The PDK used here is IHP SG13G2 with a modified .lib file: the timing, capacitance and power values were changed, while the .lef, .gds and wire RC files are unchanged. All results below are for the modified .lib, and differ from what the original PDK gives.

**config.mk**
```make
export PLATFORM = ihp-sg13g2
export DESIGN_NAME = stack_cu_seq
export DESIGN_NICKNAME = d
export VERILOG_FILES = /design/src/rtl/ssp_pkg.sv /design/src/rtl/stack_depth_tracker.sv /design/src/rtl/stack_cu_seq.sv
export SDC_FILE = /design/constraint.sdc
export NUM_CORES = 1
export LEC_CHECK = 0
export BUFFER_PORTS_ARGS = -buffer_cell sg13g2_buf_1
export CAP_MARGIN = 10
export CORE_AREA = 20 20 150 140
export CTS_CLUSTER_DIAMETER = 60
export DETAILED_ROUTE_END_ITERATION = 6
export DIE_AREA = 0 0 170 160
export GPL_TIMING_DRIVEN = 0
export LIB_FILES = /design/modified/sg13g2_stdcell_typ_1p20V_25C.lib
export SYNTH_ARGS = -nofsm -noshare
export SYNTH_HDL_FRONTEND = slang
export SYNTH_SLANG_ARGS = --single-unit
```
**constraint.sdc**
```tcl
create_clock -name clk -period 2.1 [get_ports clk]
set_clock_uncertainty 0.2 [all_clocks]
set_input_delay 0.315 -clock clk [delete_from_list [all_inputs] [get_ports clk]]
set_output_delay 0.315 -clock clk [all_outputs]
set_load 0.02 [all_outputs]
```
**src/rtl/ssp_pkg.sv**
```systemverilog
// ----------------------------------------------------------------------------
// ssp_pkg
// Shared definitions for the stack processor control unit:
//   - opcode constants
//   - datapath selector and ALU encodings
//   - FSM state codes
//   - trap codes
//   - per-opcode stack-effect table
// ----------------------------------------------------------------------------
package ssp_pkg;

   // Opcodes. ADD..DIV share opcode[5:2] so that opcode[1:0] selects the ALU op.
   localparam logic [5:0] OP_PUSH = 6'h01;
   localparam logic [5:0] OP_POP  = 6'h02;
   localparam logic [5:0] OP_DUP  = 6'h03;
   localparam logic [5:0] OP_ADD  = 6'h04;
   localparam logic [5:0] OP_SUB  = 6'h05;
   localparam logic [5:0] OP_MUL  = 6'h06;
   localparam logic [5:0] OP_DIV  = 6'h07;
   localparam logic [5:0] OP_JMP  = 6'h08;
   localparam logic [5:0] OP_JE   = 6'h09;
   localparam logic [5:0] OP_HLT  = 6'h0A;
   // Defined in the ISA but not executed by this unit (they trap).
   localparam logic [5:0] OP_SWAP = 6'h0B;
   localparam logic [5:0] OP_MOV  = 6'h0C;
   localparam logic [5:0] OP_MSR  = 6'h0D;
   localparam logic [5:0] OP_PSR  = 6'h0E;
   localparam logic [5:0] OP_PPC  = 6'h0F;
   localparam logic [5:0] OP_WINT = 6'h10;

   // addr_sel
   localparam logic [1:0] ADDR_SR    = 2'd0;
   localparam logic [1:0] ADDR_SR_M1 = 2'd1;
   localparam logic [1:0] ADDR_PC    = 2'd2;
   localparam logic [1:0] ADDR_R1    = 2'd3;

   // data_sel
   localparam logic [1:0] DATA_SR  = 2'd0;
   localparam logic [1:0] DATA_PC1 = 2'd1;
   localparam logic [1:0] DATA_ALU = 2'd2;
   localparam logic [1:0] DATA_IMM = 2'd3;

   // SR_incc / PC_incc source select
   localparam logic [1:0] SRC_ALU  = 2'd0;
   localparam logic [1:0] SRC_ID   = 2'd1;
   localparam logic [1:0] SRC_SSP  = 2'd2;
   localparam logic [1:0] SRC_ZERO = 2'd3;

   // SR_inc / PC_inc direction
   localparam logic INC_UP   = 1'b0;
   localparam logic INC_DOWN = 1'b1;

   // ALU_func
   localparam logic [2:0] ALU_R1  = 3'd0;
   localparam logic [2:0] ALU_R2  = 3'd1;
   localparam logic [2:0] ALU_ADD = 3'd2;
   localparam logic [2:0] ALU_SUB = 3'd3;
   localparam logic [2:0] ALU_MUL = 3'd4;
   localparam logic [2:0] ALU_DIV = 3'd5;

   // err_code
   localparam logic [1:0] ERR_NONE      = 2'd0;
   localparam logic [1:0] ERR_ILLEGAL   = 2'd1;
   localparam logic [1:0] ERR_OVERFLOW  = 2'd2;
   localparam logic [1:0] ERR_UNDERFLOW = 2'd3;

   // FSM states
   localparam logic [4:0] S_FETCH   = 5'd0;
   localparam logic [4:0] S_CMD_W   = 5'd1;
   localparam logic [4:0] S_DECODE  = 5'd2;
   localparam logic [4:0] S_PUSH_WR = 5'd3;
   localparam logic [4:0] S_SR_DEC  = 5'd4;
   localparam logic [4:0] S_PC_INC1 = 5'd5;
   localparam logic [4:0] S_PC_INC  = 5'd6;
   localparam logic [4:0] S_RD_R1   = 5'd7;
   localparam logic [4:0] S_R1_W    = 5'd8;
   localparam logic [4:0] S_RD_R2   = 5'd9;
   localparam logic [4:0] S_R2_W    = 5'd10;
   localparam logic [4:0] S_SR_INC  = 5'd11;
   localparam logic [4:0] S_DUP_WR  = 5'd12;
   localparam logic [4:0] S_ALU_WR  = 5'd13;
   localparam logic [4:0] S_JMP     = 5'd14;
   localparam logic [4:0] S_HALT    = 5'd15;
   localparam logic [4:0] S_ERROR   = 5'd16;

   // Stack effect: net push = pushes - pops.
   typedef struct packed {
      logic       legal;
      logic [1:0] pops;
      logic [1:0] pushes;
   } op_info_t;

   // Registered control word driven onto the datapath.
   typedef struct packed {
      logic       mem_req;
      logic       memory_w;
      logic       cmd_w;
      logic       r1_w;
      logic       r2_w;
      logic       sr_w;
      logic       pc_w;
      logic       sr_inc;
      logic       pc_inc;
      logic [1:0] sr_incc;
      logic [1:0] pc_incc;
      logic [2:0] alu_func;
      logic [1:0] addr_sel;
      logic [1:0] data_sel;
   } ctrl_t;

   function automatic op_info_t op_info(input logic [5:0] op);
      op_info_t info;
      info = '{legal: 1'b1, pops: 2'd0, pushes: 2'd0};
      case (op)
         OP_PUSH:                        info.pushes = 2'd1;
         OP_POP, OP_JMP, OP_JE:          info.pops   = 2'd1;
         OP_DUP:                         begin info.pops = 2'd1; info.pushes = 2'd2; end
         OP_ADD, OP_SUB, OP_MUL, OP_DIV: begin info.pops = 2'd2; info.pushes = 2'd1; end
         OP_HLT:                         info.legal = 1'b1;
         OP_SWAP, OP_MOV, OP_MSR,
         OP_PSR, OP_PPC, OP_WINT:        info.legal = 1'b0;
         default:                        info.legal = 1'b0;
      endcase
      return info;
   endfunction

   function automatic logic is_alu_op(input logic [5:0] op);
      return op inside {OP_ADD, OP_SUB, OP_MUL, OP_DIV};
   endfunction

endpackage

```
**src/rtl/stack_depth_tracker.sv**
```systemverilog
// ----------------------------------------------------------------------------
// stack_depth_tracker
// Counts live stack entries and flags whether an instruction's stack effect
// would underflow or overflow the stack.
// Ports:
//   clk, rst       clock, async active-high reset
//   push_i, pop_i  +1 / -1 depth this cycle (mutually exclusive)
//   pops_i         entries the candidate instruction consumes
//   pushes_i       entries the candidate instruction produces
//   depth_o        current depth
//   underflow_o    pops_i > depth
//   overflow_o     depth - pops_i + pushes_i > STACK_DEPTH
// ----------------------------------------------------------------------------
module stack_depth_tracker #(
   parameter int STACK_DEPTH = 256,
   parameter int DEPTH_W     = $clog2(STACK_DEPTH) + 1
) (
   input  logic               clk,
   input  logic               rst,
   input  logic               push_i,
   input  logic               pop_i,
   input  logic [1:0]         pops_i,
   input  logic [1:0]         pushes_i,
   output logic [DEPTH_W-1:0] depth_o,
   output logic               underflow_o,
   output logic               overflow_o
);

   logic [DEPTH_W-1:0] depth_q, depth_d;
   // One extra bit so the compare never wraps.
   logic [DEPTH_W:0]   depth_x, after_x;

   // NOTE: every always_comb output gets a default first, so no path leaves it unassigned and no latch is inferred.
   always_comb begin
      depth_d = depth_q;
      if (push_i)     depth_d = depth_q + DEPTH_W'(1);
      else if (pop_i) depth_d = depth_q - DEPTH_W'(1);
   end

   assign depth_x     = {1'b0, depth_q};
   assign after_x     = depth_x + (DEPTH_W+1)'(pushes_i) - (DEPTH_W+1)'(pops_i);
   assign underflow_o = (DEPTH_W+1)'(pops_i) > depth_x;
   // Only meaningful when underflow_o is clear; the caller gives underflow priority.
   assign overflow_o  = after_x > (DEPTH_W+1)'(STACK_DEPTH);

   // NOTE: sequential state uses non-blocking assignments so every register samples pre-edge values.
   always_ff @(posedge clk or posedge rst) begin
      if (rst) depth_q <= '0;
      else     depth_q <= depth_d;
   end

   assign depth_o = depth_q;

endmodule

```
**src/rtl/stack_cu_seq.sv**
```systemverilog
// ----------------------------------------------------------------------------
// stack_cu_seq
// Control unit for the stack processor: sequences fetch / decode / execute
// over a mem_req / mem_ready handshake and drives the datapath selectors and
// register write strobes. Traps on illegal opcodes and stack over/underflow.
// Optional macro STACK_CU_INSN_COUNT_EN: enables the saturating retired
// instruction counter on insn_count (tied to 0 otherwise).
// Ports:
//   clk, rst                        clock, async active-high reset
//   opcode                          fetched opcode (valid after cmd_w)
//   mem_ready, alu_zero             memory completion, datapath zero flag
//   mem_req, memory_w               memory request / write qualifier
//   cmd_w, R1_w, R2_w, SR_w, PC_w   one-cycle register write strobes
//   SR_inc, PC_inc                  0 = increment, 1 = decrement
//   SR_incc, PC_incc                SR/PC source select
//   ALU_func, addr_sel, data_sel    datapath selectors
//   depth, halted, error, err_code  stack depth and sticky status
//   insn_count                      retired instructions
// ----------------------------------------------------------------------------
module stack_cu_seq
   import ssp_pkg::*;
#(
   parameter int ADDR_W      = 16,
   parameter int STACK_DEPTH = 256,
   parameter int DEPTH_W     = $clog2(STACK_DEPTH) + 1
) (
   input  logic               clk,
   input  logic               rst,
   input  logic [5:0]         opcode,
   input  logic               mem_ready,
   input  logic               alu_zero,
   output logic               mem_req,
   output logic               memory_w,
   output logic               cmd_w,
   output logic               R1_w,
   output logic               R2_w,
   output logic               SR_w,
   output logic               PC_w,
   output logic               SR_inc,
   output logic               PC_inc,
   output logic [1:0]         SR_incc,
   output logic [1:0]         PC_incc,
   output logic [2:0]         ALU_func,
   output logic [1:0]         addr_sel,
   output logic [1:0]         data_sel,
   output logic [DEPTH_W-1:0] depth,
   output logic               halted,
   output logic               error,
   output logic [1:0]         err_code,
   output logic [31:0]        insn_count
);

   // The depth counter must fit the address space and hold STACK_DEPTH.
   if ((DEPTH_W > ADDR_W) || (STACK_DEPTH >= (1 << DEPTH_W))) begin : g_cfg_check
      $error("stack_cu_seq: DEPTH_W does not fit STACK_DEPTH / ADDR_W");
   end

   logic [4:0] state_q, state_d;
   logic [5:0] op_q, op_d;
   logic [1:0] err_code_q, err_code_d;
   logic       halted_q, error_q;
   ctrl_t      ctrl_q;
   op_info_t   info;
   logic       underflow, overflow, accept;

   // Control outputs are registered from the next state, so they are glitch
   // free and all zero while rst is high. A MEM state completes only once its
   // request is actually visible, which absorbs the idle cycle after reset.
   function automatic ctrl_t ctrl_for(input logic [4:0] st, input logic [5:0] op);
      ctrl_t c;
      c = '0;
      case (st)
         S_FETCH:   begin c.mem_req = 1'b1; c.addr_sel = ADDR_PC; end
         S_CMD_W:   c.cmd_w = 1'b1;
         S_PUSH_WR: begin
            c.mem_req = 1'b1; c.memory_w = 1'b1;
            c.addr_sel = ADDR_SR_M1; c.data_sel = DATA_IMM;
         end
         S_SR_DEC:  begin c.sr_w = 1'b1; c.sr_incc = SRC_ID; c.sr_inc = INC_DOWN; end
         S_SR_INC:  begin c.sr_w = 1'b1; c.sr_incc = SRC_ID; c.sr_inc = INC_UP; end
         S_PC_INC1,
         S_PC_INC:  begin c.pc_w = 1'b1; c.pc_incc = SRC_ID; c.pc_inc = INC_UP; end
         S_RD_R1,
         S_RD_R2:   begin c.mem_req = 1'b1; c.addr_sel = ADDR_SR; end
         S_R1_W:    c.r1_w = 1'b1;
         S_R2_W:    c.r2_w = 1'b1;
         S_DUP_WR:  begin
            c.mem_req = 1'b1; c.memory_w = 1'b1;
            c.addr_sel = ADDR_SR_M1; c.data_sel = DATA_ALU; c.alu_func = ALU_R1;
         end
         S_ALU_WR:  begin
            c.mem_req = 1'b1; c.memory_w = 1'b1;
            c.addr_sel = ADDR_SR; c.data_sel = DATA_ALU;
            c.alu_func = ALU_ADD + {1'b0, op[1:0]};
         end
         S_JMP:     begin c.pc_w = 1'b1; c.pc_incc = SRC_ALU; c.alu_func = ALU_R1; end
         default:   c = '0;
      endcase
      return c;
   endfunction

   assign info   = op_info(opcode);
   assign accept = ctrl_q.mem_req & mem_ready;

   stack_depth_tracker #(
      .STACK_DEPTH (STACK_DEPTH),
      .DEPTH_W     (DEPTH_W)
   ) u_depth (
      .clk         (clk),
      .rst         (rst),
      .push_i      (state_d == S_SR_DEC),
      .pop_i       (state_d == S_SR_INC),
      .pops_i      (info.pops),
      .pushes_i    (info.pushes),
      .depth_o     (depth),
      .underflow_o (underflow),
      .overflow_o  (overflow)
   );

   always_comb begin
      state_d    = state_q;
      op_d       = op_q;
      err_code_d = err_code_q;
      case (state_q)
         S_FETCH:   if (accept) state_d = S_CMD_W;
         S_CMD_W:   state_d = S_DECODE;
         S_DECODE:  begin
            op_d = opcode;
            if (!info.legal)   begin state_d = S_ERROR; err_code_d = ERR_ILLEGAL;   end
            else if (underflow) begin state_d = S_ERROR; err_code_d = ERR_UNDERFLOW; end
            else if (overflow)  begin state_d = S_ERROR; err_code_d = ERR_OVERFLOW;  end
            else if (opcode == OP_HLT)  state_d = S_HALT;
            else if (opcode == OP_PUSH) state_d = S_PUSH_WR;
            else if (is_alu_op(opcode)) state_d = S_RD_R2;
            else                        state_d = S_RD_R1;
         end
         S_PUSH_WR: if (accept) state_d = S_SR_DEC;
         // PUSH takes a second PC step to skip its immediate word.
         S_SR_DEC:  state_d = (op_q == OP_PUSH) ? S_PC_INC1 : S_PC_INC;
         S_PC_INC1: state_d = S_PC_INC;
         S_PC_INC:  state_d = S_FETCH;
         S_RD_R2:   if (accept) state_d = S_R2_W;
         S_R2_W:    state_d = S_SR_INC;
         S_SR_INC:  begin
            if (is_alu_op(op_q))    state_d = S_RD_R1;
            else if (op_q == OP_JMP) state_d = S_JMP;
            else if (op_q == OP_JE)  state_d = alu_zero ? S_JMP : S_PC_INC;
            else                     state_d = S_PC_INC;
         end
         S_RD_R1:   if (accept) state_d = S_R1_W;
         S_R1_W:    begin
            if (is_alu_op(op_q))     state_d = S_ALU_WR;
            else if (op_q == OP_DUP) state_d = S_DUP_WR;
            else                     state_d = S_SR_INC;
         end
         S_DUP_WR:  if (accept) state_d = S_SR_DEC;
         S_ALU_WR:  if (accept) state_d = S_PC_INC;
         S_JMP:     state_d = S_FETCH;
         S_HALT:    state_d = S_HALT;
         S_ERROR:   state_d = S_ERROR;
         default:   state_d = S_FETCH;
      endcase
   end

   always_ff @(posedge clk or posedge rst) begin
      if (rst) begin
         state_q    <= S_FETCH;
         op_q       <= '0;
         ctrl_q     <= '0;
         halted_q   <= 1'b0;
         error_q    <= 1'b0;
         err_code_q <= ERR_NONE;
      end else begin
         state_q    <= state_d;
         op_q       <= op_d;
         ctrl_q     <= ctrl_for(state_d, op_d);
         halted_q   <= halted_q | (state_d == S_HALT);
         error_q    <= error_q | (state_d == S_ERROR);
         err_code_q <= err_code_d;
      end
   end

   assign mem_req  = ctrl_q.mem_req;
   assign memory_w = ctrl_q.memory_w;
   assign cmd_w    = ctrl_q.cmd_w;
   assign R1_w     = ctrl_q.r1_w;
   assign R2_w     = ctrl_q.r2_w;
   assign SR_w     = ctrl_q.sr_w;
   assign PC_w     = ctrl_q.pc_w;
   assign SR_inc   = ctrl_q.sr_inc;
   assign PC_inc   = ctrl_q.pc_inc;
   assign SR_incc  = ctrl_q.sr_incc;
   assign PC_incc  = ctrl_q.pc_incc;
   assign ALU_func = ctrl_q.alu_func;
   assign addr_sel = ctrl_q.addr_sel;
   assign data_sel = ctrl_q.data_sel;
   assign halted   = halted_q;
   assign error    = error_q;
   assign err_code = err_code_q;

`ifdef STACK_CU_INSN_COUNT_EN
   logic [31:0] insn_count_q;
   logic        retire;

   // An instruction retires on its last step back to FETCH.
   assign retire = ((state_q == S_PC_INC) || (state_q == S_JMP)) && (state_d == S_FETCH);

   always_ff @(posedge clk or posedge rst) begin
      if (rst)                               insn_count_q <= '0;
      else if (retire && (insn_count_q != '1)) insn_count_q <= insn_count_q + 32'd1;
   end

   assign insn_count = insn_count_q;
`else
   assign insn_count = '0;
`endif

endmodule

```
**ihp-sg13g2_excerpts/config.mk**
```make
# Some lines of ihp-sg13g2/config.mk
# The design's config.mk overrides what is set with ?=.
export DONT_USE_CELLS += \
sg13g2_lgcp_1 \
sg13g2_sighold \
sg13g2_slgcp_1 \
sg13g2_dfrbp_2
export CORE_MARGIN ?= 17.5
export PLACE_DENSITY ?= 0.65
export MIN_ROUTING_LAYER    ?= Metal2
export MAX_ROUTING_LAYER    ?= Metal5
```
**ihp-sg13g2_excerpts/tech.lef**
```lef
# Some lines of ihp-sg13g2/lef/sg13g2_tech.lef
LAYER Metal1
  TYPE ROUTING ;
  DIRECTION HORIZONTAL ;
  PITCH 0.42 ;
  WIDTH 0.16 ;
END Metal1
LAYER Metal2
  TYPE ROUTING ;
  DIRECTION VERTICAL ;
  PITCH 0.48 ;
  WIDTH 0.20 ;
END Metal2
LAYER Metal3
  TYPE ROUTING ;
  DIRECTION HORIZONTAL ;
  PITCH 0.42 ;
  WIDTH 0.20 ;
END Metal3
LAYER Metal4
  TYPE ROUTING ;
  DIRECTION VERTICAL ;
  PITCH 0.48 ;
  WIDTH 0.20 ;
END Metal4
LAYER Metal5
  TYPE ROUTING ;
  DIRECTION HORIZONTAL ;
  PITCH 0.42 ;
  WIDTH 0.20 ;
END Metal5
# Some lines of ihp-sg13g2/lef/sg13g2_stdcell.lef
SITE CoreSite
  CLASS CORE ;
  SIZE 0.48 BY 3.78 ;
END CoreSite
```
**ihp-sg13g2_excerpts/setRC.tcl**
```tcl
# Some lines of ihp-sg13g2/setRC.tcl
# Resistance in kohm and capacitance in pF, per um of wire. Final timing uses extracted values instead.
set_layer_rc -layer Metal2 -resistance 2.53519E-03 -capacitance 1.69121E-04
set_layer_rc -layer Metal3 -resistance 1.54329E-03 -capacitance 1.82832E-04
set_layer_rc -layer Metal4 -resistance 6.31424E-04 -capacitance 1.66454E-04
set_layer_rc -layer Metal5 -resistance 6.84051E-04 -capacitance 8.57431E-05
set_wire_rc -signal -resistance 2.07259E-03 -capacitance 1.73072E-04
set_wire_rc -clock -resistance 2.48603E-03 -capacitance 1.44812E-04
```
**ihp-sg13g2_excerpts/modified/cells.lib**
```liberty
/* modified .lib: these are not the original PDK's values */
/* Excerpt of the modified library that the flow read. Cells: for some kinds of gate, the type with
   the most instances after synthesis (run 1). Some cells of the worst setup path after layout (run
   1) are included. Some of that path's arcs have their delay table, with only the index points near
   the path's slews and loads. Where several tables fit an arc's edges, the slowest sets its delay;
   tables that set no delay on this path are left out. The other tables are samples, cut to their
   first index points. Everything else is left out. */
/* /design/modified/sg13g2_stdcell_typ_1p20V_25C.lib (modified) */
library (sg13g2_stdcell_typ_1p20V_25C) {
  delay_model : table_lookup;
  capacitive_load_unit (1,pf);
  leakage_power_unit : "1pW";
  time_unit : "1ns";
  voltage_unit : "1V";
  nom_voltage : 1.2;
  power_lut_template (POWER_7x7ds1) {
    variable_1 : input_transition_time;
    variable_2 : total_output_net_capacitance;
  }
  lu_table_template (TIMING_DELAY_7x7ds1) {
    variable_1 : input_net_transition;
    variable_2 : total_output_net_capacitance;
  }
  power_lut_template (passive_POWER_7x1ds1) {
    variable_1 : input_transition_time;
  }
  cell (sg13g2_a21oi_1) {
    area : 9.072;
    cell_leakage_power : 167.136;
    pin (Y) {
      direction : "output";
      function : "!((A1*A2)+B1)";
    }
    pin (A1) {
      direction : "input";
      capacitance : 0.00220016;
      rise_capacitance : 0.00217972;
      fall_capacitance : 0.0022206;
    }
    pin (A2) {
      direction : "input";
      capacitance : 0.00222613;
      rise_capacitance : 0.00225995;
      fall_capacitance : 0.00219231;
    }
    pin (B1) {
      direction : "input";
      capacitance : 0.00210115;
      rise_capacitance : 0.00215262;
      fall_capacitance : 0.00204969;
    }
  }
  cell (sg13g2_a221oi_1) {
    area : 14.5152;
    pin (Y) {
      direction : "output";
      function : "!((A1*A2)+(B1*B2)+C1)";
      timing () {
        related_pin : "A2";
        timing_sense : negative_unate;
        timing_type : combinational;
        when : "(A1 * B1 * !B2 * !C1)";
        cell_rise (TIMING_DELAY_7x7ds1) {
          index_1 ("0.0186, 0.0966");
          index_2 ("0.001, 0.0234");
          values ( \
            "0.111504, 0.299182", \
            "0.139955, 0.328815" \
          );
        }
      }
    }
    pin (A1) {
      direction : "input";
      capacitance : 0.00216558;
      rise_capacitance : 0.00214711;
      fall_capacitance : 0.00218405;
    }
    pin (A2) {
      direction : "input";
      capacitance : 0.0021918;
      rise_capacitance : 0.00222705;
      fall_capacitance : 0.00215656;
    }
    pin (B1) {
      direction : "input";
      capacitance : 0.00213491;
      rise_capacitance : 0.00212883;
      fall_capacitance : 0.00214098;
    }
    pin (B2) {
      direction : "input";
      capacitance : 0.00220503;
      rise_capacitance : 0.00225223;
      fall_capacitance : 0.00215784;
    }
    pin (C1) {
      direction : "input";
      capacitance : 0.00208481;
      rise_capacitance : 0.00214136;
      fall_capacitance : 0.00202825;
    }
  }
  cell (sg13g2_and2_1) {
    area : 9.072;
    cell_leakage_power : 163.756;
    pin (X) {
      direction : "output";
      function : "(A*B)";
    }
    pin (A) {
      direction : "input";
      capacitance : 0.0022883;
      rise_capacitance : 0.00228993;
      fall_capacitance : 0.00228667;
    }
    pin (B) {
      direction : "input";
      capacitance : 0.00228251;
      rise_capacitance : 0.00233055;
      fall_capacitance : 0.00223447;
    }
  }
  cell (sg13g2_and4_1) {
    area : 14.5152;
    pin (X) {
      direction : "output";
      function : "(A*B*C*D)";
      timing () {
        related_pin : "A";
        timing_sense : positive_unate;
        timing_type : combinational;
        cell_fall (TIMING_DELAY_7x7ds1) {
          index_1 ("0.0186, 0.0966");
          index_2 ("0.001, 0.0234");
          values ( \
            "0.0762544, 0.144641", \
            "0.11914, 0.189085" \
          );
        }
      }
    }
    pin (A) {
      direction : "input";
      capacitance : 0.00213279;
      rise_capacitance : 0.00212076;
      fall_capacitance : 0.00214483;
    }
    pin (B) {
      direction : "input";
      capacitance : 0.00224621;
      rise_capacitance : 0.00227723;
      fall_capacitance : 0.00221518;
    }
    pin (C) {
      direction : "input";
      capacitance : 0.00224207;
      rise_capacitance : 0.00228147;
      fall_capacitance : 0.00220267;
    }
    pin (D) {
      direction : "input";
      capacitance : 0.00224924;
      rise_capacitance : 0.00229713;
      fall_capacitance : 0.00220133;
    }
  }
  cell (sg13g2_buf_1) {
    area : 7.2576;
    cell_leakage_power : 182.023;
    pin (X) {
      direction : "output";
      function : "A";
      internal_power () {
        related_pin : "A";
        rise_power (POWER_7x7ds1) {
          index_1 ("0.0186, 0.0966, 0.174");
          index_2 ("0.001, 0.0234, 0.039");
          values ( \
            "0.00731446, 0.00783926, 0.00782578", \
            "0.0069671, 0.00739726, 0.00749556", \
            "0.00701573, 0.00733129, 0.00734232" \
          );
        }
      }
    }
    pin (A) {
      direction : "input";
      capacitance : 0.00151647;
      rise_capacitance : 0.00153613;
      fall_capacitance : 0.00149681;
    }
  }
  cell (sg13g2_buf_2) {
    area : 9.072;
    pin (X) {
      direction : "output";
      function : "A";
      timing () {
        related_pin : "A";
        timing_sense : positive_unate;
        timing_type : combinational;
        cell_fall (TIMING_DELAY_7x7ds1) {
          index_1 ("0.0186, 0.0966, 0.174");
          index_2 ("0.001, 0.0468");
          values ( \
            "0.0598267, 0.120117", \
            "0.0953821, 0.156946", \
            "0.118758, 0.182189" \
          );
        }
      }
    }
    pin (A) {
      direction : "input";
      capacitance : 0.0017549;
      rise_capacitance : 0.00178421;
      fall_capacitance : 0.0017256;
    }
  }
  cell (sg13g2_dfrbpq_1) {
    area : 48.9888;
    cell_leakage_power : 587.093;
    pin (Q) {
      direction : "output";
      function : "IQ";
      timing () {
        related_pin : "CLK";
        timing_sense : non_unate;
        timing_type : rising_edge;
        cell_rise (TIMING_DELAY_7x7ds1) {
          index_1 ("0.0186, 0.0966");
          index_2 ("0.001, 0.0234, 0.039");
          values ( \
            "0.153186, 0.217125, 0.259575", \
            "0.190005, 0.254508, 0.297071" \
          );
        }
      }
    }
    pin (CLK) {
      direction : "input";
      capacitance : 0.00193878;
      rise_capacitance : 0.00207854;
      fall_capacitance : 0.00177571;
      internal_power () {
        rise_power (passive_POWER_7x1ds1) {
          index_1 ("0.0186, 0.0966");
          values ( \
            "0.0125934, 0.012153" \
          );
        }
      }
    }
    pin (D) {
      direction : "input";
      capacitance : 0.000993734;
      rise_capacitance : 0.000986671;
      fall_capacitance : 0.0010008;
    }
    pin (RESET_B) {
      direction : "input";
      capacitance : 0.00356066;
      rise_capacitance : 0.00356761;
      fall_capacitance : 0.00355487;
    }
    ff (IQ,IQN) {
      clear : "RESET_B'";
      clocked_on : "CLK";
      next_state : "D";
    }
  }
  cell (sg13g2_inv_1) {
    area : 5.4432;
    cell_leakage_power : 61.7431;
    pin (Y) {
      direction : "output";
      function : "!(A)";
      timing () {
        related_pin : "A";
        timing_sense : negative_unate;
        timing_type : combinational;
        cell_rise (TIMING_DELAY_7x7ds1) {
          index_1 ("0.0186, 0.0966, 0.174");
          index_2 ("0.001, 0.0234, 0.039");
          values ( \
            "0.0211816, 0.0874438, 0.131981", \
            "0.0410284, 0.1312, 0.177512", \
            "0.0509431, 0.165861, 0.217574" \
          );
        }
      }
    }
    pin (A) {
      direction : "input";
      capacitance : 0.00283878;
      rise_capacitance : 0.00289001;
      fall_capacitance : 0.00278755;
    }
  }
  cell (sg13g2_mux2_1) {
    area : 18.144;
    cell_leakage_power : 268.51;
    pin (X) {
      direction : "output";
      function : "(!S*A0)+(S*A1)";
      timing () {
        related_pin : "A0";
        timing_sense : positive_unate;
        timing_type : combinational;
        cell_rise (TIMING_DELAY_7x7ds1) {
          index_1 ("0.0186, 0.0966");
          index_2 ("0.001, 0.0234, 0.039");
          values ( \
            "0.0754296, 0.142855, 0.185236", \
            "0.109336, 0.177079, 0.219553" \
          );
        }
      }
    }
    pin (A0) {
      direction : "input";
      capacitance : 0.00258591;
      rise_capacitance : 0.0026254;
      fall_capacitance : 0.00254641;
    }
    pin (A1) {
      direction : "input";
      capacitance : 0.00268269;
      rise_capacitance : 0.00272202;
      fall_capacitance : 0.00264336;
    }
    pin (S) {
      direction : "input";
      capacitance : 0.00469679;
      rise_capacitance : 0.00473983;
      fall_capacitance : 0.00465375;
    }
  }
  cell (sg13g2_nand2_1) {
    area : 7.2576;
    cell_leakage_power : 135.68;
    pin (Y) {
      direction : "output";
      function : "!(A*B)";
      internal_power () {
        related_pin : "B";
        rise_power (POWER_7x7ds1) {
          index_1 ("0.0186, 0.0966");
          index_2 ("0.001, 0.0234, 0.039");
          values ( \
            "0.00260868, 0.00280599, 0.00277299", \
            "0.00240467, 0.00262394, 0.00263089" \
          );
        }
      }
    }
    pin (A) {
      direction : "input";
      capacitance : 0.00268391;
      rise_capacitance : 0.00272271;
      fall_capacitance : 0.00264512;
    }
    pin (B) {
      direction : "input";
      capacitance : 0.00276965;
      rise_capacitance : 0.00287931;
      fall_capacitance : 0.00265999;
    }
  }
  cell (sg13g2_nand2b_1) {
    area : 9.072;
    pin (Y) {
      direction : "output";
      function : "!(!A_N*B)";
      timing () {
        related_pin : "B";
        timing_sense : negative_unate;
        timing_type : combinational;
        cell_fall (TIMING_DELAY_7x7ds1) {
          index_1 ("0.174, 0.3294, 0.6408");
          index_2 ("0.001, 0.0234");
          values ( \
            "0.0776887, 0.204796", \
            "0.0968277, 0.257263", \
            "0.122441, 0.339136" \
          );
        }
      }
    }
    pin (A_N) {
      direction : "input";
      capacitance : 0.00208523;
      rise_capacitance : 0.00211305;
      fall_capacitance : 0.0020574;
    }
    pin (B) {
      direction : "input";
      capacitance : 0.00281359;
      rise_capacitance : 0.00292365;
      fall_capacitance : 0.00270355;
    }
  }
  cell (sg13g2_nor2_1) {
    area : 7.2576;
    cell_leakage_power : 148.433;
    pin (Y) {
      direction : "output";
      function : "!(A+B)";
    }
    pin (A) {
      direction : "input";
      capacitance : 0.00264539;
      rise_capacitance : 0.0026206;
      fall_capacitance : 0.00267019;
    }
    pin (B) {
      direction : "input";
      capacitance : 0.00253958;
      rise_capacitance : 0.00260371;
      fall_capacitance : 0.00247545;
    }
  }
  cell (sg13g2_nor4_2) {
    area : 21.7728;
    pin (Y) {
      direction : "output";
      function : "!(A+B+C+D)";
      timing () {
        related_pin : "D";
        timing_sense : negative_unate;
        timing_type : combinational;
        cell_rise (TIMING_DELAY_7x7ds1) {
          index_1 ("0.0186, 0.0966, 0.174");
          index_2 ("0.001, 0.0468");
          values ( \
            "0.102739, 0.560858", \
            "0.142786, 0.603126", \
            "0.172276, 0.648179" \
          );
        }
      }
    }
    pin (A) {
      direction : "input";
      capacitance : 0.00501023;
      rise_capacitance : 0.00495234;
      fall_capacitance : 0.0050681;
    }
    pin (B) {
      direction : "input";
      capacitance : 0.00497393;
      rise_capacitance : 0.00495883;
      fall_capacitance : 0.00498902;
    }
    pin (C) {
      direction : "input";
      capacitance : 0.00493469;
      rise_capacitance : 0.00495913;
      fall_capacitance : 0.00491025;
    }
    pin (D) {
      direction : "input";
      capacitance : 0.00481455;
      rise_capacitance : 0.00497525;
      fall_capacitance : 0.00465386;
    }
  }
  cell (sg13g2_o21ai_1) {
    area : 9.072;
    cell_leakage_power : 260.878;
    pin (Y) {
      direction : "output";
      function : "!((A1+A2)*B1)";
      timing () {
        related_pin : "A2";
        timing_sense : negative_unate;
        timing_type : combinational;
        cell_fall (TIMING_DELAY_7x7ds1) {
          index_1 ("0.0186, 0.0966, 0.174");
          index_2 ("0.001, 0.0234, 0.039");
          values ( \
            "0.0432546, 0.14704, 0.217646", \
            "0.0688222, 0.185615, 0.257133", \
            "0.0827984, 0.217417, 0.292325" \
          );
        }
      }
    }
    pin (A1) {
      direction : "input";
      capacitance : 0.00256238;
      rise_capacitance : 0.00263278;
      fall_capacitance : 0.00249198;
    }
    pin (A2) {
      direction : "input";
      capacitance : 0.00253886;
      rise_capacitance : 0.00268093;
      fall_capacitance : 0.00239678;
    }
    pin (B1) {
      direction : "input";
      capacitance : 0.00243932;
      rise_capacitance : 0.00250771;
      fall_capacitance : 0.00237093;
    }
  }
  cell (sg13g2_or2_1) {
    area : 9.072;
    cell_leakage_power : 117.193;
    pin (X) {
      direction : "output";
      function : "(A+B)";
      timing () {
        related_pin : "A";
        timing_sense : positive_unate;
        timing_type : combinational;
        cell_rise (TIMING_DELAY_7x7ds1) {
          index_1 ("0.0186, 0.0966, 0.174");
          index_2 ("0.001, 0.0234");
          values ( \
            "0.0580577, 0.126011", \
            "0.0963363, 0.164829", \
            "0.121022, 0.19041" \
          );
        }
      }
    }
    pin (A) {
      direction : "input";
      capacitance : 0.00192563;
      rise_capacitance : 0.00191825;
      fall_capacitance : 0.00193299;
    }
    pin (B) {
      direction : "input";
      capacitance : 0.00179175;
      rise_capacitance : 0.00183219;
      fall_capacitance : 0.00175131;
    }
  }
  cell (sg13g2_tielo) {
    area : 7.2576;
    cell_leakage_power : 59.005;
    pin (L_LO) {
      direction : "output";
      function : "0";
    }
  }
  cell (sg13g2_xnor2_1) {
    area : 14.5152;
    cell_leakage_power : 212.296;
    pin (Y) {
      direction : "output";
      function : "!(A^B)";
      timing () {
        related_pin : "A";
        timing_sense : positive_unate;
        timing_type : combinational;
        when : "B";
        cell_fall (TIMING_DELAY_7x7ds1) {
          index_1 ("0.0186, 0.0966");
          index_2 ("0.001, 0.0234, 0.039");
          values ( \
            "0.110349, 0.260323, 0.359952", \
            "0.165438, 0.315726, 0.415586" \
          );
        }
      }
    }
    pin (A) {
      direction : "input";
      capacitance : 0.0053407;
      rise_capacitance : 0.00537223;
      fall_capacitance : 0.00530917;
    }
    pin (B) {
      direction : "input";
      capacitance : 0.00483389;
      rise_capacitance : 0.00485413;
      fall_capacitance : 0.00481366;
    }
  }
}
```
(results with the modified .lib)
Yosys cells after proc, flatten, opt, wreduce, memory -nomap -nowiden:

Cells that the tools add are included.

* reduce and logical (&&, ||, !) cells: 18
* mux-type cells: 41
* $lt $le $gt $ge: 2
* $add $sub $neg: 5
* bitwise gates (word level): 3
* eq/ne operators: 48

Operators with widths (count)
* $eq A5 B4 Y1 const B: 15
* $pmux W5 S14: 1
* $eq A6 B3 Y1 const B: 8
* $mux W5: 8
* $eq A5 B3 Y1 const B: 7
* $eq A6 B4 Y1 const B: 5
* $mux W4: 7
* $eq A6 B2 Y1 const B: 3
* $mux W9: 2
* $pmux W2 S2: 4
* $eq A5 B2 Y1 const B: 3
* $eq A6 B1 Y1 const B: 2
* $mux W1: 11
* $add A9 B2 Y10: 1
* $eq A5 B1 Y1 const B: 2
* $eq A5 B5 Y1 const B: 2
* $gt A10 B9 Y1 const B: 1
* $logic_not A5 Y1: 2
* $mux W2: 5
* $reduce_or A10 Y1: 1
* $reduce_or A2 Y1: 5
* $sub A10 B2 Y10: 1
* $add A9 B1 Y9 const B: 1
* $gt A2 B9 Y1: 1
* other kinds (13): 19

* logic and storage cells: 137
* register bits after elaboration: 43
* input port bits: 10
* output and inout bits: 65

Depth between registers and ports, before layout:

Gate-level depths: netlist (run 1).

* depth in word-level cells: 13
* mapped depth: 13
* depth with buffers taken out: 11

Modules after synthesis:

Synthesis (run 1) repeated with hierarchy kept, for this count alone.

* cells, all modules: 337
* area total of the unflattened synthesis: 4822.4 um^2

Modules (own cells, without submodules)
* stack_cu_seq: instances 1, area an instance 3253.1 um^2, cells each 224
* stack_depth_tracker: instances 1, area an instance 1569.3 um^2, cells each 113

Worst setup path before layout (run 1):

Ideal clock, no wire load.

* path kind: input-to-reg
* start point: in opcode[3]
* end point: reg u_depth.depth_q[7], in the netlist u_depth.depth_o[7]
* stages on the path: 12
* arrival: 2031 ps
* buffers on the path: 2
* library setup time: 126 ps
* slack: -257 ps
* path through: buf_1 nor3_2 nand3_1 nor2_1 and4_1 a221oi_1 nor4_2 o21ai_1 buf_1 a221oi_1 a22oi_1 xnor2_1

* longest elaborated chain between the ends: 12
* elaborated cells between the ends (all ways): 33

RTL lines
* start: declaration: RTL line stack_cu_seq.sv:29 `input logic [5:0] opcode,`
* $eq A6 B1 Y1 or $eq A6 B3 Y1 (tied branches): RTL line ssp_pkg.sv:114, stack_cu_seq.sv:133, ssp_pkg.sv:128
* $reduce_or A5 Y1 (no source line)
* $pmux W2 S2: RTL line ssp_pkg.sv:114 `case (op)`
* $add A9 B2 Y10: RTL line stack_depth_tracker.sv:41 `assign after_x = depth_x + (DEPTH_W+1)'(pushes_i) - (DEPTH_W+1)'(pops_i);`
* $sub A10 B2 Y10: RTL line stack_depth_tracker.sv:41
* $gt A10 B9 Y1: RTL line stack_depth_tracker.sv:44 `assign overflow_o = after_x > (DEPTH_W+1)'(STACK_DEPTH);`
* $mux W5: RTL line stack_cu_seq.sv:131 `else if (overflow) begin state_d = S_ERROR; err_code_d = ERR_OVERFLOW; end`
* $mux W5: RTL line stack_cu_seq.sv:130 `else if (underflow) begin state_d = S_ERROR; err_code_d = ERR_UNDERFLOW; end`
* $mux W5 (*): RTL line stack_cu_seq.sv:129 `if (!info.legal) begin state_d = S_ERROR; err_code_d = ERR_ILLEGAL; end`
* $pmux W5 S14 (*): RTL line stack_cu_seq.sv:124 `case (state_q)`
* $eq A5 B3 Y1 or $eq A5 B4 Y1 (tied branches): RTL line stack_cu_seq.sv:111, stack_cu_seq.sv:112
* $mux W9 or $reduce_bool A2 Y1 (tied branches)
* end signal: assignment: RTL line stack_depth_tracker.sv:49 `else depth_q <= depth_d;`
* end: declaration: RTL line stack_depth_tracker.sv:29 `logic [DEPTH_W-1:0] depth_q, depth_d;`

Mark *: on every way between the ends. The rest lies on a longest branch, timed or not.
A chain may end at the register's enable or synchronous reset.

Worst setup path in the final report (run 1):

* start point: in opcode[2]
* end point: reg u_depth.depth_q[7], in the netlist u_depth.depth_o[7]

Same word-level chain as after synthesis.

Use of the excerpt's cells after synthesis (run 1):

Instances and area
* buf_1: count 55, area 399.2 um^2
* dfrbpq_1: count 39, area 1910.6 um^2
* nand2_1: count 32, area 232.2 um^2
* o21ai_1: count 24, area 217.7 um^2
* nor2_1: count 23, area 166.9 um^2
* inv_1: count 19, area 103.4 um^2
* a21oi_1: count 17, area 154.2 um^2
* nand2b_1: count 12, area 108.9 um^2
* a221oi_1: count 10, area 145.2 um^2
* xnor2_1: count 9, area 130.6 um^2
* mux2_1: count 8, area 145.2 um^2
* and2_1: count 7, area 63.5 um^2
* or2_1: count 7, area 63.5 um^2
* and4_1: count 6, area 87.1 um^2
* nor4_2: count 3, area 65.3 um^2
* buf_2: count 3, area 27.2 um^2
* tielo: count 1, area 7.3 um^2
* types not in the excerpt (16): count 94, area 1015.5 um^2
* total: count 369, area 5043.5 um^2

Slew, load and delay along the final worst setup path (run 1):

Extracted parasitics: loads include the wires, and delays are computed at the effective capacitance, not at the whole load.

* path kind: input-to-reg
* input arrival: 0.3150 ns

Arc by arc
* buf_16: pins A->X, edges rise->rise, wire delay to the input 0.0002 ns, slew at the input 0.0005 ns, fanout 3, load 0.0232 pF, cell delay 0.0506 ns, arrival at the output 0.3658 ns
* buf_8: pins A->X, edges rise->rise, wire delay to the input 0.0003 ns, slew at the input 0.0184 ns, fanout 8, load 0.0365 pF, cell delay 0.0681 ns, arrival at the output 0.4342 ns
* nor2b_2: pins B_N->Y, edges rise->rise, wire delay to the input 0.0003 ns, slew at the input 0.0298 ns, fanout 2, load 0.0069 pF, cell delay 0.1676 ns, arrival at the output 0.6021 ns
* a221oi_1: pins A1->Y, edges rise->fall, wire delay to the input 0.0000 ns, slew at the input 0.0763 ns, fanout 2, load 0.0056 pF, cell delay 0.0934 ns, arrival at the output 0.6956 ns
* buf_2: pins A->X, edges fall->fall, wire delay to the input 0.0000 ns, slew at the input 0.0810 ns, fanout 3, load 0.0163 pF, cell delay 0.1086 ns, arrival at the output 0.8042 ns
* buf_1: pins A->X, edges fall->fall, wire delay to the input 0.0003 ns, slew at the input 0.0376 ns, fanout 1, load 0.0113 pF, cell delay 0.0845 ns, arrival at the output 0.8890 ns
* nor4_2: pins D->Y, edges fall->rise, wire delay to the input 0.0002 ns, slew at the input 0.0431 ns, fanout 1, load 0.0072 pF, cell delay 0.1772 ns, arrival at the output 1.0664 ns
* nand2b_1: pins B->Y, edges rise->fall, wire delay to the input 0.0001 ns, slew at the input 0.2030 ns, fanout 1, load 0.0032 pF, cell delay 0.0945 ns, arrival at the output 1.1610 ns
* and4_1: pins A->X, edges fall->fall, wire delay to the input 0.0000 ns, slew at the input 0.0551 ns, fanout 2, load 0.0140 pF, cell delay 0.1362 ns, arrival at the output 1.2972 ns
* nor4_2: pins A->Y, edges fall->rise, wire delay to the input 0.0003 ns, slew at the input 0.0664 ns, fanout 2, load 0.0077 pF, cell delay 0.2755 ns, arrival at the output 1.5729 ns
* buf_2: pins A->X, edges rise->rise, wire delay to the input 0.0001 ns, slew at the input 0.2124 ns, fanout 2, load 0.0076 pF, cell delay 0.1343 ns, arrival at the output 1.7073 ns
* o21ai_1: pins A2->Y, edges rise->fall, wire delay to the input 0.0000 ns, slew at the input 0.0348 ns, fanout 1, load 0.0023 pF, cell delay 0.0548 ns, arrival at the output 1.7621 ns
* buf_2: pins A->X, edges fall->fall, wire delay to the input 0.0000 ns, slew at the input 0.0433 ns, fanout 2, load 0.0098 pF, cell delay 0.0828 ns, arrival at the output 1.8449 ns
* buf_8: pins A->X, edges fall->fall, wire delay to the input 0.0001 ns, slew at the input 0.0278 ns, fanout 7, load 0.0261 pF, cell delay 0.0747 ns, arrival at the output 1.9196 ns
* a221oi_1: pins A2->Y, edges fall->rise, wire delay to the input 0.0004 ns, slew at the input 0.0246 ns, fanout 1, load 0.0038 pF, cell delay 0.1367 ns, arrival at the output 2.0568 ns
* a22oi_1: pins A2->Y, edges rise->fall, wire delay to the input 0.0000 ns, slew at the input 0.1113 ns, fanout 1, load 0.0067 pF, cell delay 0.1026 ns, arrival at the output 2.1594 ns
* xnor2_1: pins A->Y, edges fall->fall, wire delay to the input 0.0001 ns, slew at the input 0.0672 ns, fanout 1, load 0.0044 pF, cell delay 0.1673 ns, arrival at the output 2.3268 ns

* arrival: 2.3268 ns
* required time: 1.9732 ns
* slack: -0.3537 ns

(results with the modified .lib)
==> results list, run 1 <==
- Kind of critical path: in2reg
- Setup violations remaining at the end of the flow were counted as 25.
* Final Non-Filler Cells: 585
- Net count reported at finish: 596
- The root buffer cell chosen for the clock tree is buf_4.
- The die is 160 um tall.
- Hold slack final: 0.0697 ns
- A synthesized cell averages 13.7 um^2.
- Row cnt: 31
- Along the worst path, the maximum fanout reaches 8.
- Max VDD drop: 9510 uV
- Subtracting the final worst setup slack from the clock period gives 2.45 ns.
* Count of buffer and inverter cells on the critical path: 7
* Outcome: finished with violations
* Transition time at the pin with the least slew margin: 0.392 ns
- Fill cell total of the finished layout: 898
- CP Data Required Time: 1.97 ns
- Synthesis produced a netlist whose cell count is 369.
- Unrepaired setup endpoints after global routing: yes
* Leading post-synthesis cells by instance count: buf_1 (55), dfrbpq_1 (39), nand2_1 (32)
- Clock sink count: 39
* Number of antenna violations at the first check in global routing: 0
- CTS built an H-tree with a depth of 3.
- Buffers on Ports: 36
- Global route overflow: 0
* Setup ws final: -0.354 ns
- The die covers 0.0272 mm^2.
- Share of post-route cells with drive strength above 1: 19.8%
- Slew margin rel.: 84.4%
- Worst-case register-to-register setup slack: -0.32 ns
- Number of synthesized register bits: 39
- The routed design has 13,800 um of wire.
- Core area: 0.0152 mm^2
- Length of the first detailed-routing pass in iterations: 4
- Summed over all nets, the half-perimeter wirelength after detailed placement is 9120 um.
- First-pass GRT wire length: 20,200 um
- For this configuration, the core starts out at a cell density of 33.2%.
* DRC: 0
- Diodes inserted: 0
- Final Max Slew Viols: 0
* Vias per cell: 5.75
- Number of global-route vias before repair: 3,162
- Hold Crit Start: error$_DFF_PP0_
* Reg2Reg Capture Point: u_depth.depth_o[7]$_DFFE_PP0P_
- Number of warnings printed during yosys synthesis: 1
* Depth of the worst hold-timing path: 1
- In the synthesized netlist the dominant register cell turns out to be dfrbpq_1.
* Worst reg2reg startpoint: state_q[3]$_DFF_PP0_
* Cell mode on critical path: buf_2
- After detailed routing, the average wire length per cell comes to 23.6 um.
* Leakage Power: 0.600 uW
- Clock tree synthesis inserted a total of 9 buffers.
- Length in cells of the worst reg-to-reg path: 15
- CTS tree: built
- After synthesis the cells add up to 0.00504 mm^2.
- Post-route fraction of the period consumed by the critical path: 117%
- For hold timing, the worst endpoint is error$_DFF_PP0_.
- Global routing consumed, over all layers together, 6.46% of the routing resources.
- Maximum number of pins on one net before global-route repair: 9
- Seq/Total Area, Yosys: 37.9%
* Die extent in x: 170 um
- Clock-pin slew was measured on the worst setup and hold paths at 0.04 ns.
- Highest cell delay on the worst timing path: 0.28 ns
* Maximum frequency from static timing analysis: 0.408 GHz
- Gpl congestion: 0.542
- The clock reaches the later pin of the worst-skew pair after 0.21 ns.
* Pwr per Cell Area: 504 mW/mm^2
* Cells along the critical path: buf_16 > buf_8 > nor2b_2 > a221oi_1 > buf_2 > buf_1 > nor4_2 > nand2b_1 > and4_1 > nor4_2 > buf_2 > o21ai_1 > buf_2 > buf_8 > a221oi_1 > a22oi_1 > xnor2_1
- 75 I/O pins were placed.
- Yosys instantiated no cell more often than buf_1.
- Number of buffers inserted by hold repair at cts: 0
* Well Taps: 0
- In this run the remaining antenna-violating nets after routing total 0.
* Number of violations reported at the end of detailed-routing iteration 0: 233
* Type of element capturing the critical path: register
- STA classifies the critical path startpoint as an input port.
* Type of the worst min-delay path: reg2reg
* Via count: 3,362
- Arrival time of the worst setup path: 2.33 ns
- The number of endpoints with negative hold slack in the final report was 0.
* Area share of the leading cell type in the synthesized netlist: 37.9%
- On the critical path the largest part of the delay comes from simple AND/OR/NAND/NOR gates.
- The number of max-fanout violations in the final report came to 0.
* Biggest area consumer among synthesized cells: dfrbpq_1
* Violated checks: negative setup slack
* Worst path slowest cell: nor4_2
- Bufs on Longest Clock Path: 2
- The tool flagged a number of max-cap violations equal to 0.
- The netlist uses 33 different library cells.
- Largest cells by area after synthesis: dfrbpq_1 (38%), buf_1 (7.9%), nand2_1 (4.6%), o21ai_1 (4.3%), nor2_1 (3.3%)
- Once placement completed, the tool counted placed cells totaling 461.
- Area overhead of the layout relative to synthesis: 44.5%
-- metrics by stage --
step           power [uW]  setup TNS [ns]  area, um^2  utilization (%)  setup WS, ns
6_report             3680           -5.87        7290             48.0        -0.354
3_5_place_dp         2780          -17.49        5760             37.9        -0.813
3_3_place_gp         2730          -13.64        5600             36.8        -0.662
5_1_grt              3870           -9.69        7290             48.0        -0.495
4_1_cts              3450           -3.40        6850             45.1        -0.215
2_1_floorplan        2420           -2.80        5330                -        -0.219
-- cell families after synthesis --
family | share of synthesized area, %
other | 0.144
muxes | 2.88
DFF | 37.9
and+or+nand+nor | 30.1
xor gates and xnor gates | 2.59
AOI/OAI and AO/OA | 15.2
buffers and inverters | 11.1
-- how the worst max path moves through the flow --
stage	from	to	slack (ns)	cells past startpoint
finish	opcode[2]	u_depth.depth_o[7]$_DFFE_PP0P_	-0.35	17
global route	opcode[2]	u_depth.depth_o[7]$_DFFE_PP0P_	-0.50	17
global placement	opcode[4]	u_depth.depth_o[2]$_DFFE_PP0P_	-0.66	12
floorplan	opcode[2]	u_depth.depth_o[7]$_DFFE_PP0P_	-0.22	12
detailed placement	opcode[2]	u_depth.depth_o[7]$_DFFE_PP0P_	-0.81	14
CTS	opcode[3]	u_depth.depth_o[7]$_DFFE_PP0P_	-0.21	17
-- metal layers --
layer	GRT usage, %	wire length (um)
Metal4	0.350	1000
Metal2	16.7	7170
Metal5	0	11
Metal3	9.61	5620
-- cell type report --
type	count	area [um^2]	share of cell area, %
buffer	54	510	6.99
clock buffer	10	140	1.92
inverter	20	116	1.59
multi-input combinational	250	2780	38.1
sequential	39	1920	26.3
tie	35	254	3.48
timing repair buffer	177	1580	21.6
-- layout by cell type, fill, tap and decap left out, types with 5 or more instances in the layout --
cell	netlist	routed
buf_1	55	185
dfrbpq_1	39	35
tielo	1	35
buf_2	3	29
o21ai_1	24	24
nand2_1	32	22
nand3_1	17	17
inv_1	19	16
buf_8	1	15
a22oi_1	15	15
nor2_1	23	14
a21oi_1	17	14
nor3_2	4	11
nand2b_1	12	11
nor2_2	1	10
a221oi_1	10	10
nand2_2	0	10
xnor2_1	9	9
buf_4	0	9
mux2_1	8	8
nor2b_2	1	7
or2_1	7	7
nor3_1	14	7
nor4_2	3	7
and2_1	7	6
a21o_1	7	6
and4_1	6	6
nand4_1	5	5
-- power breakdown --
group          internal (uW)  total (uW)  switching [uW]
logic                    831        1700             869
clock network            212         354             141
registers               1520        1620             105
total                   2560        3680            1120
-- what timing repair did --
| item | CTS | global route |
|---|---|---|
| pin swaps | 47 | 51 |
| gates resized for setup | 62 | 48 |
| hold endpoints to repair | 0 | 0 |
| setup buffers | 91 | 35 |
| setup endpoints to repair | 30 | 30 |
-- state kept, by name (all words and copies together) (netlist names), 2 cells and up --
register,flops
err_code,2
op_q,6
state_q,5
u_depth.depth_o,9
addr_sel,2
data_sel,2
ALU_func,3
(Power assumes the default switching activity.)
==> inputs of run 2 (changes only) <==
--- a/config.mk
+++ b/config.mk
@@ -7,10 +7,10 @@
 export LEC_CHECK = 0
 export BUFFER_PORTS_ARGS = -buffer_cell sg13g2_buf_1
 export CAP_MARGIN = 10
-export CORE_AREA = 20 20 150 140
+export CORE_AREA = 20 20 143 134
 export CTS_CLUSTER_DIAMETER = 60
 export DETAILED_ROUTE_END_ITERATION = 6
-export DIE_AREA = 0 0 170 160
+export DIE_AREA = 0 0 163 154
 export GPL_TIMING_DRIVEN = 0
 export LIB_FILES = /design/modified/sg13g2_stdcell_typ_1p20V_25C.lib
 export SYNTH_ARGS = -nofsm -noshare
(results with the modified .lib)
==> run 2 against run 1 <==
The flow still finishes with violations (negative setup slack). Clock-buffer cell count stayed put. Flip-flop and latch count stayed put. Via count fell by 4.9%. Power fell by 0.59%. Setup slack improved by 0.038 ns. Clock power decreased by 2%. Sequential share of layout area up 0.42 points. Utilization grew 5.6 points. Sequential power about the same. First-iteration DRC count grew 11%.
==> results list, run 2 (synthesis gave the netlist of run 1 again) <==
- The static leakage is 0.486 uW (-19%).
* Power Total: 3650 uW (-0.59%)
* Maximum number of pins on one net before global-route repair: 9 (unchanged)
- Root buffer cell: buf_4
- The number of flip-flops under the largest register name was 9 (unchanged).
- Clock slew seen by the registers of the worst setup and hold paths: 0.04 ns (about the same)
- Maximum frequency from static timing analysis: 0.414 GHz (+1.6%)
- The final reports fail on negative setup slack.
- Length of the first detailed-routing pass in iterations: 4 (unchanged)
* Row cnt: 29 (-6.5%)
- The number of remaining DRC errors was 0 (unchanged).
- The clock period minus final worst setup slack was 2.42 ns (-0.0380 ns).
- The via count is 3,196 (-4.9%).
* Clock sink count: 39 (unchanged)
* Net count reported at finish: 574 (-3.7%)
- The well-tap cell count is 0 (unchanged).
- Starting density of the core: 37.6% (+4.4 points)
- Type of the worst min-delay path: reg2reg
- TritonCTS built the clock tree.
- The sequential cell fraction of total power is 44.4% (+0.3 points).
* Internal Pwr Total: 2560 uW (-0.11%)
* Vias per cell: 5.68 (-1.2%)
- Bufs on Longest Clock Path: 2 (unchanged)
* Area of the die: 0.0251 mm^2 (-7.7%)
- CP Data Required Time: 1.98 ns (about the same)
* First-pass GRT wire length: 20,200 um (+0.18%)
* Type of element capturing the critical path: register
- Number of antenna violations at the first check in global routing: 0 (unchanged)
- The top-level I/O count is 75 (unchanged).
- Global route overflow: 0 (unchanged)
- Compared with the post-synthesis result, the final layout area differs by 42.6%.
* Routed WL per cell: 23.8 um (+0.87%)
- Leaving out fill and tap cells, the most frequent cell in the layout is buf_1.
- The share of layout cells above drive strength 1 came to 21.0% (+1.1 points).
- Maximum Capacitance Violations: 0 (unchanged)
- The total CTS buffers came to 9 (unchanged).
- Post-detail-place hpwl: 9270 um (+1.6%)
- The number of max-fanout violations in the final report is 0 (unchanged).
- Max VDD drop: 8880 uV (-6.6%)
- Number of global-route vias before repair: 3,092 (-2.2%)
- The number of endpoints with negative hold slack in the final report is 0 (unchanged).
* Core area: 0.0134 mm^2 (-12%)
* Post-route fraction of the period consumed by the critical path: 115% (-1.8 points)
- The final antenna diode count is 0 (unchanged).
- The power density over cell area came to 508 mW/mm^2 (+0.79%).
* Wirelength, routed: 13,400 um (-2.9%)
- The setup path with the least slack is of type in2reg.
- Number of setup violations in the final report: 27 (+8.0%)
* Setup ws final: -0.316 ns (+0.0380 ns)
* Transition time at the pin with the least slew margin: 0.375 ns (-0.0165 ns)
* Overall global routing resource usage: 6.99% (+0.53 points)
- Number of violations reported at the end of detailed-routing iteration 0: 259 (+11%)
* Unrepaired setup endpoints after global routing: yes
* Switch share: 30.0% (-0.33 points)
- The power spent charging and discharging nets is 1100 uW (-1.7%).
* Buffers on Ports: 36 (unchanged)
* Die extent in x: 163 um (-4.1%)
* Outcome: finished with violations
* Final Max Slew Viols: 0 (unchanged)
- Worst-case register-to-register setup slack: -0.28 ns (+0.04 ns)
* Hold slack final: 0.0724 ns (+0.00269 ns)
* Arrival time of the worst setup path: 2.29 ns (-0.04 ns)
* Die Ht: 154 um (-3.8%)
- The routability congestion estimate came to 0.534 (-1.4%).
* Clock latency of the later-clocked register in the worst-skew pair: 0.20 ns (about the same)
* CTS H-tree depth: 3 (unchanged)
- Element type at the critical path start: input port
* Final standard cell utilization of the core: 53.6% (+5.6 points)
- Slew margin rel.: 85.0% (+0.66 points)
- Combinational cell fraction of total power: 46.1% (about the same)
* Commonest cells after routing, fill and taps aside: buf_1 (165), tielo (35), dfrbpq_1 (33)
- Critical path fanouts, max: 7 (-1)
* Clock power share: 9.5% (about the same)
* Antenna Violating Nets Remaining: 0 (unchanged)
==> run 2: routing by layer <==
layer	global-route usage, %	wire, um	share of wire (%)
Metal4	0	737	5.5
Metal3	10.3	5430	41
Metal5	0	25	0.19
Metal2	18.6	7200	54
==> run 2: worst paths after layout <==
path | depth (start not counted) | start | end
setup / recovery | 18 | opcode[3] | u_depth.depth_o[2]$_DFFE_PP0P_
setup reg to reg | 16 | u_depth.depth_o[0]$_DFFE_PP0P_ | ALU_func[1]$_DFF_PP0_
hold reg to reg | 1 | halted$_DFF_PP0_ | halted$_DFF_PP0_
min in group asynchronous | 3 | rst | u_depth.depth_o[7]$_DFFE_PP0P_
hold / removal | 1 | halted$_DFF_PP0_ | halted$_DFF_PP0_
max in group asynchronous | 5 | rst | addr_sel[0]$_DFF_PP0_
==> run 2: timing repair <==
action / CTS / global route
cloned: 0 / 0
hold buffers: 0 / 0
pin swaps: 45 / 46
setup endpoints to repair: 30 / 29
gates resized for setup: 77 / 34
setup buffers: 75 / 30
==> run 2: stage by stage <==
| stage | cells | instance area [um^2] | setup WS, ns | TNS, ns |
|---|---|---|---|---|
| after floorplan | 403 | 5330 | -0.219 | -2.80 |
| after global placement | 439 | 5600 | -0.657 | -13.41 |
| after detailed placement | 460 | 5750 | -0.852 | -18.11 |
| after CTS | 537 | 6850 | -0.190 | -2.97 |
| after global routing | 563 | 7190 | -0.420 | -8.31 |
| final | 563 | 7190 | -0.316 | -6.12 |
==> run 2: worst max-delay path, stage by stage <==
cell and delay [ns]:
buf_16 0.06, buf_16 0.06, buf_16 0.06, or3_1 0.16
a221oi_1 0.13, buf_2 0.13, buf_1 0.08, nand2b_2 0.10
nor2_2 0.06, a221oi_1 0.21, nor4_2 0.12, buf_2 0.11
or2_1 0.11, a221oi_1 0.15, buf_2 0.12, buf_8 0.08
a22oi_1 0.07, xnor2_1 0.18
==> run 2: final cells by class <==
cell class | count | area, um^2
multi-input combinational | 250 | 2790
clock buffer | 10 | 140
inverter | 20 | 118
tie | 35 | 254
fill | 792 | 6230
sequential | 39 | 1920
timing repair buffer | 154 | 1470
buffer | 55 | 506
==> run 2: power by group through the flow <==
stage               logic [uW]  clock network [uW]  registers [uW]
finish                    1680                 347            1620
global route              1830                 383            1640
CTS                       1460                 357            1610
detailed placement        1190                   0            1600
global placement          1140                   0            1600
floorplan                  761                   0            1660
==> inputs of run 3 (changes only) <==
--- a/config.mk
+++ b/config.mk
@@ -7,12 +7,14 @@
 export LEC_CHECK = 0
 export BUFFER_PORTS_ARGS = -buffer_cell sg13g2_buf_1
 export CAP_MARGIN = 10
-export CORE_AREA = 20 20 143 134
+export CORE_AREA = 20 20 127 120
 export CTS_CLUSTER_DIAMETER = 60
 export DETAILED_ROUTE_END_ITERATION = 6
-export DIE_AREA = 0 0 163 154
+export DIE_AREA = 0 0 147 140
 export GPL_TIMING_DRIVEN = 0
 export LIB_FILES = /design/modified/sg13g2_stdcell_typ_1p20V_25C.lib
+export PLACE_DENSITY = 0.77
+export REMOVE_ABC_BUFFERS = 1
 export SYNTH_ARGS = -nofsm -noshare
 export SYNTH_HDL_FRONTEND = slang
 export SYNTH_SLANG_ARGS = --single-unit
(results with the modified .lib)
==> run 3 against run 2 <==
The flow still finishes with violations (negative setup slack). Fmax fell by 2.1%. Critical path depth shrank 1. Setup slack worse by 0.052 ns. Clock-buffer cell count unchanged. Register-to-register slack lost 0.02 ns. Flip-flop and latch count unchanged. Global-route usage grew 1.6 points. Non-clock buffer count shrank 12. Hold slack gained 0.0058 ns. Clock power rose by 2%.
==> results list, run 3 (synthesis gave the netlist of run 1 again) <==
* Vias per cell: 6.41 (+13%)
* DRC: 0 (unchanged)
- The flow ran to the end, but the final reports show violations.
* Arrival time of the worst setup path: 2.34 ns (+0.05 ns)
- Fin crit period: 2.47 ns (+0.0518 ns)
* Net count reported at finish: 562 (-2.1%)
- Number of antenna violations at the first check in global routing: 0 (unchanged)
- The via count is 3,530 (+10%).
- The area of the die is 0.0206 mm^2 (-18%).
- The final antenna diode count was 0 (unchanged).
- The worst setup path is launched from an input port.
- Number of clock buffers inserted by TritonCTS: 9 (unchanged)
- The share of layout cells above drive strength 1 came to 20.7% (-0.27 points).
* Wirelength, routed: 14,800 um (+11%)
* Die extent in x: 147 um (-9.8%)
* Bufs on Longest Clock Path: 2 (unchanged)
* Post-route fraction of the period consumed by the critical path: 118% (+2.5 points)
- Metal4 wire length: 1610 um (+120%)
- The switching fraction of total power is 31.6% (+1.6 points).
* Final standard cell utilization of the core: 69.4% (+16 points)
- Type of element capturing the critical path: register
* NetSw: 1160 uW (+5.6%)
* Gpl congestion: 0.577 (+7.9%)
* Most common cell after layout, fill and taps aside: buf_1
- Register cell area after layout: 0.00193 mm^2 (+0.28%)
- Well Taps: 0 (unchanged)
- Commonest cells after routing, fill and taps aside: buf_1 (155), tielo (35), dfrbpq_1 (30)
- The worst-case setup slack after placement is -0.967 ns (-0.115 ns).
- Final-report hold violation count: 0 (unchanged)
* Instance count after placement with tap cells included: 410 (-11%)
- Buffers on Ports: 39 (+8.3%)
- The first-pass GRT wire length was 20,200 um (-0.11%).
- The starting density of the core was 50.1% (+12 points).
- Number of violations reported at the end of detailed-routing iteration 0: 441 (+70%)
* Clock latency of the later-clocked register in the worst-skew pair: 0.21 ns (about the same)
* Number of setup violations in the final report: 25 (-7.4%)
- CTS tree: built
- The total Metal3 wirelength after detailed routing came to 5760 um (+6.1%).
* Root buffer cell: buf_4
- The overflow left after global routing is 0 (unchanged).
- CP Data Required Time: 1.98 ns (about the same)
- Critical path fanouts, max: 7 (unchanged)
- The number of nets still failing antenna checks after routing is 0 (unchanged).
- Multi-input combinational cell area: 0.00277 mm^2 (-0.46%)
* Number of global-route vias before repair: 3,109 (+0.55%)
* Flip-flop count of the largest register, all copies and words added: 9 (unchanged)
- The number of standard cells in the layout, taps in and fillers out came to 551 (-2.1%).
- CTS H-tree depth: 3 (unchanged)
- The aggregate negative setup slack was -5.85 ns (+0.267 ns).
* Leakage Power: 0.289 uW (-41%)
- Maximum Capacitance Violations: 0 (unchanged)
- Area overhead of the layout relative to synthesis: 38.5%
- The maximum clock frequency is 0.405 GHz (-2.1%).
- The filler cell count in the final layout is 482 (-39%).
- Sequential group share of total power: 44.4% (about the same)
- Final Max Slew Viols: 0 (unchanged)
* Max VDD drop: 5850 uV (-34%)
- Transition time at the pin with the least slew margin: 0.434 ns (+0.0589 ns)
- Internal Pwr Total: 2500 uW (-2.2%)
* Wire length on Metal2: 7470 um (+3.7%)
* Pwr per Cell Area: 524 mW/mm^2 (+3.1%)
- Clock slew seen by the registers of the worst setup and hold paths: 0.04 ns (about the same)
* Unrepaired setup endpoints after global routing: yes
- The largest net degree at the start of global routing was 9 (unchanged).
- The number of placement rows came to 25 (-14%).
- The part of the total power dissipated in combinational logic came to 45.9% (-0.2 points).
- Length of the first detailed-routing pass in iterations: 5 (+1)
* Total I/O pin count: 75 (unchanged)
* Type of the worst min-delay path: reg2reg
- The combined global-route utilization of all metal layers was 8.62% (+1.6 points).
* Post-detail-place hpwl: 8810 um (-4.9%)
- The number of max-fanout violations in the final report was 0 (unchanged).
* Die Ht: 140 um (-9.1%)
- Core area: 0.0101 mm^2 (-25%)
- Violated checks: negative setup slack
- Clock sink count: 39 (unchanged)
- The part of the total power dissipated in the clock network is 9.7% (+0.2 points).
- Routed WL per cell: 26.9 um (+13%)
* Setup ws final: -0.368 ns (-0.0518 ns)
- Slew margin rel.: 82.7% (-2.3 points)
* Kind of critical path: in2reg
run 3: cell count changes in the layout (fill, tap and decap cells not counted), sizes merged:
cell	before	now
buf	219	207
run 3: path summary, 6_finish.rpt:
path | start | to | slack, ns | cells past startpoint
worst max-delay path | opcode[1] | u_depth.depth_o[1]$_DFFE_PP0P_ | -0.37 | 17
worst max register to register | u_depth.depth_o[2]$_DFFE_PP0P_ | u_depth.depth_o[1]$_DFFE_PP0P_ | -0.30 | 14
min in group asynchronous | rst | op_q[2]$_DFFE_PP0P_ | 0.25 | 3
worst min-delay path | halted$_DFF_PP0_ | halted$_DFF_PP0_ | 0.08 | 1
max in group asynchronous | rst | PC_incc[0]$_DFF_PP0_ | 1.00 | 5
worst min register to register | halted$_DFF_PP0_ | halted$_DFF_PP0_ | 0.08 | 1
run 3: routing by layer:
metal / global-route usage, % / part of all wire [%] / up-vias
Metal5: 0 / 0.067 / -
Metal4: 0.473 / 11 / 2
Metal3: 12.6 / 39 / 284
Metal2: 22.8 / 50 / 1630
Metal1: - / - / 1614
run 3: timing repair:
| action | 4_1_cts | 5_1_grt |
|---|---|---|
| hold buffers | 0 | 0 |
| resized for setup | 74 | 45 |
| setup buffers | 87 | 49 |
| pin swaps | 57 | 54 |
| setup endpoints to repair | 30 | 28 |
run 3: metrics by stage:
stage	instance area [um^2]	power [uW]	hold slack (ns)
global placement	5120	2630	0.0573
finish	6990	3660	0.0781
global route	6990	3830	0.0684
CTS	6500	3380	0.0764
detailed placement	5320	2710	0.0668
floorplan	4840	2340	0.0738
run 3: critical path: stages:
cell     delay (ns)
buf_2          0.07
buf_8          0.07
buf_1          0.07
nor2_1         0.15
a22oi_1        0.12
a21o_2         0.16
buf_2          0.10
a21o_1         0.10
and4_2         0.14
nor4_2         0.24
buf_1          0.13
o21ai_1        0.10
buf_2          0.14
buf_8          0.09
a21oi_1        0.07
a22oi_1        0.10
xnor2_1        0.18
run 3: layout make-up:
cell class                      count  area share (%)
Clock buffer                       10            2.00
Inverter                           20            1.79
Multi-Input combinational cell    250            39.7
Sequential cell                    39            27.6
Tie cell                           35            3.64
Timing Repair Buffer              197            25.3
run 3: power by group through the flow:
| stage | Combinational [uW] | Clock, uW | Sequential [uW] |
|---|---|---|---|
| floorplan | 601 | 0 | 1730 |
| global placement | 932 | 0 | 1700 |
| detailed placement | 1090 | 0 | 1620 |
| CTS | 1420 | 357 | 1610 |
| global route | 1800 | 389 | 1640 |
| finish | 1680 | 354 | 1620 |
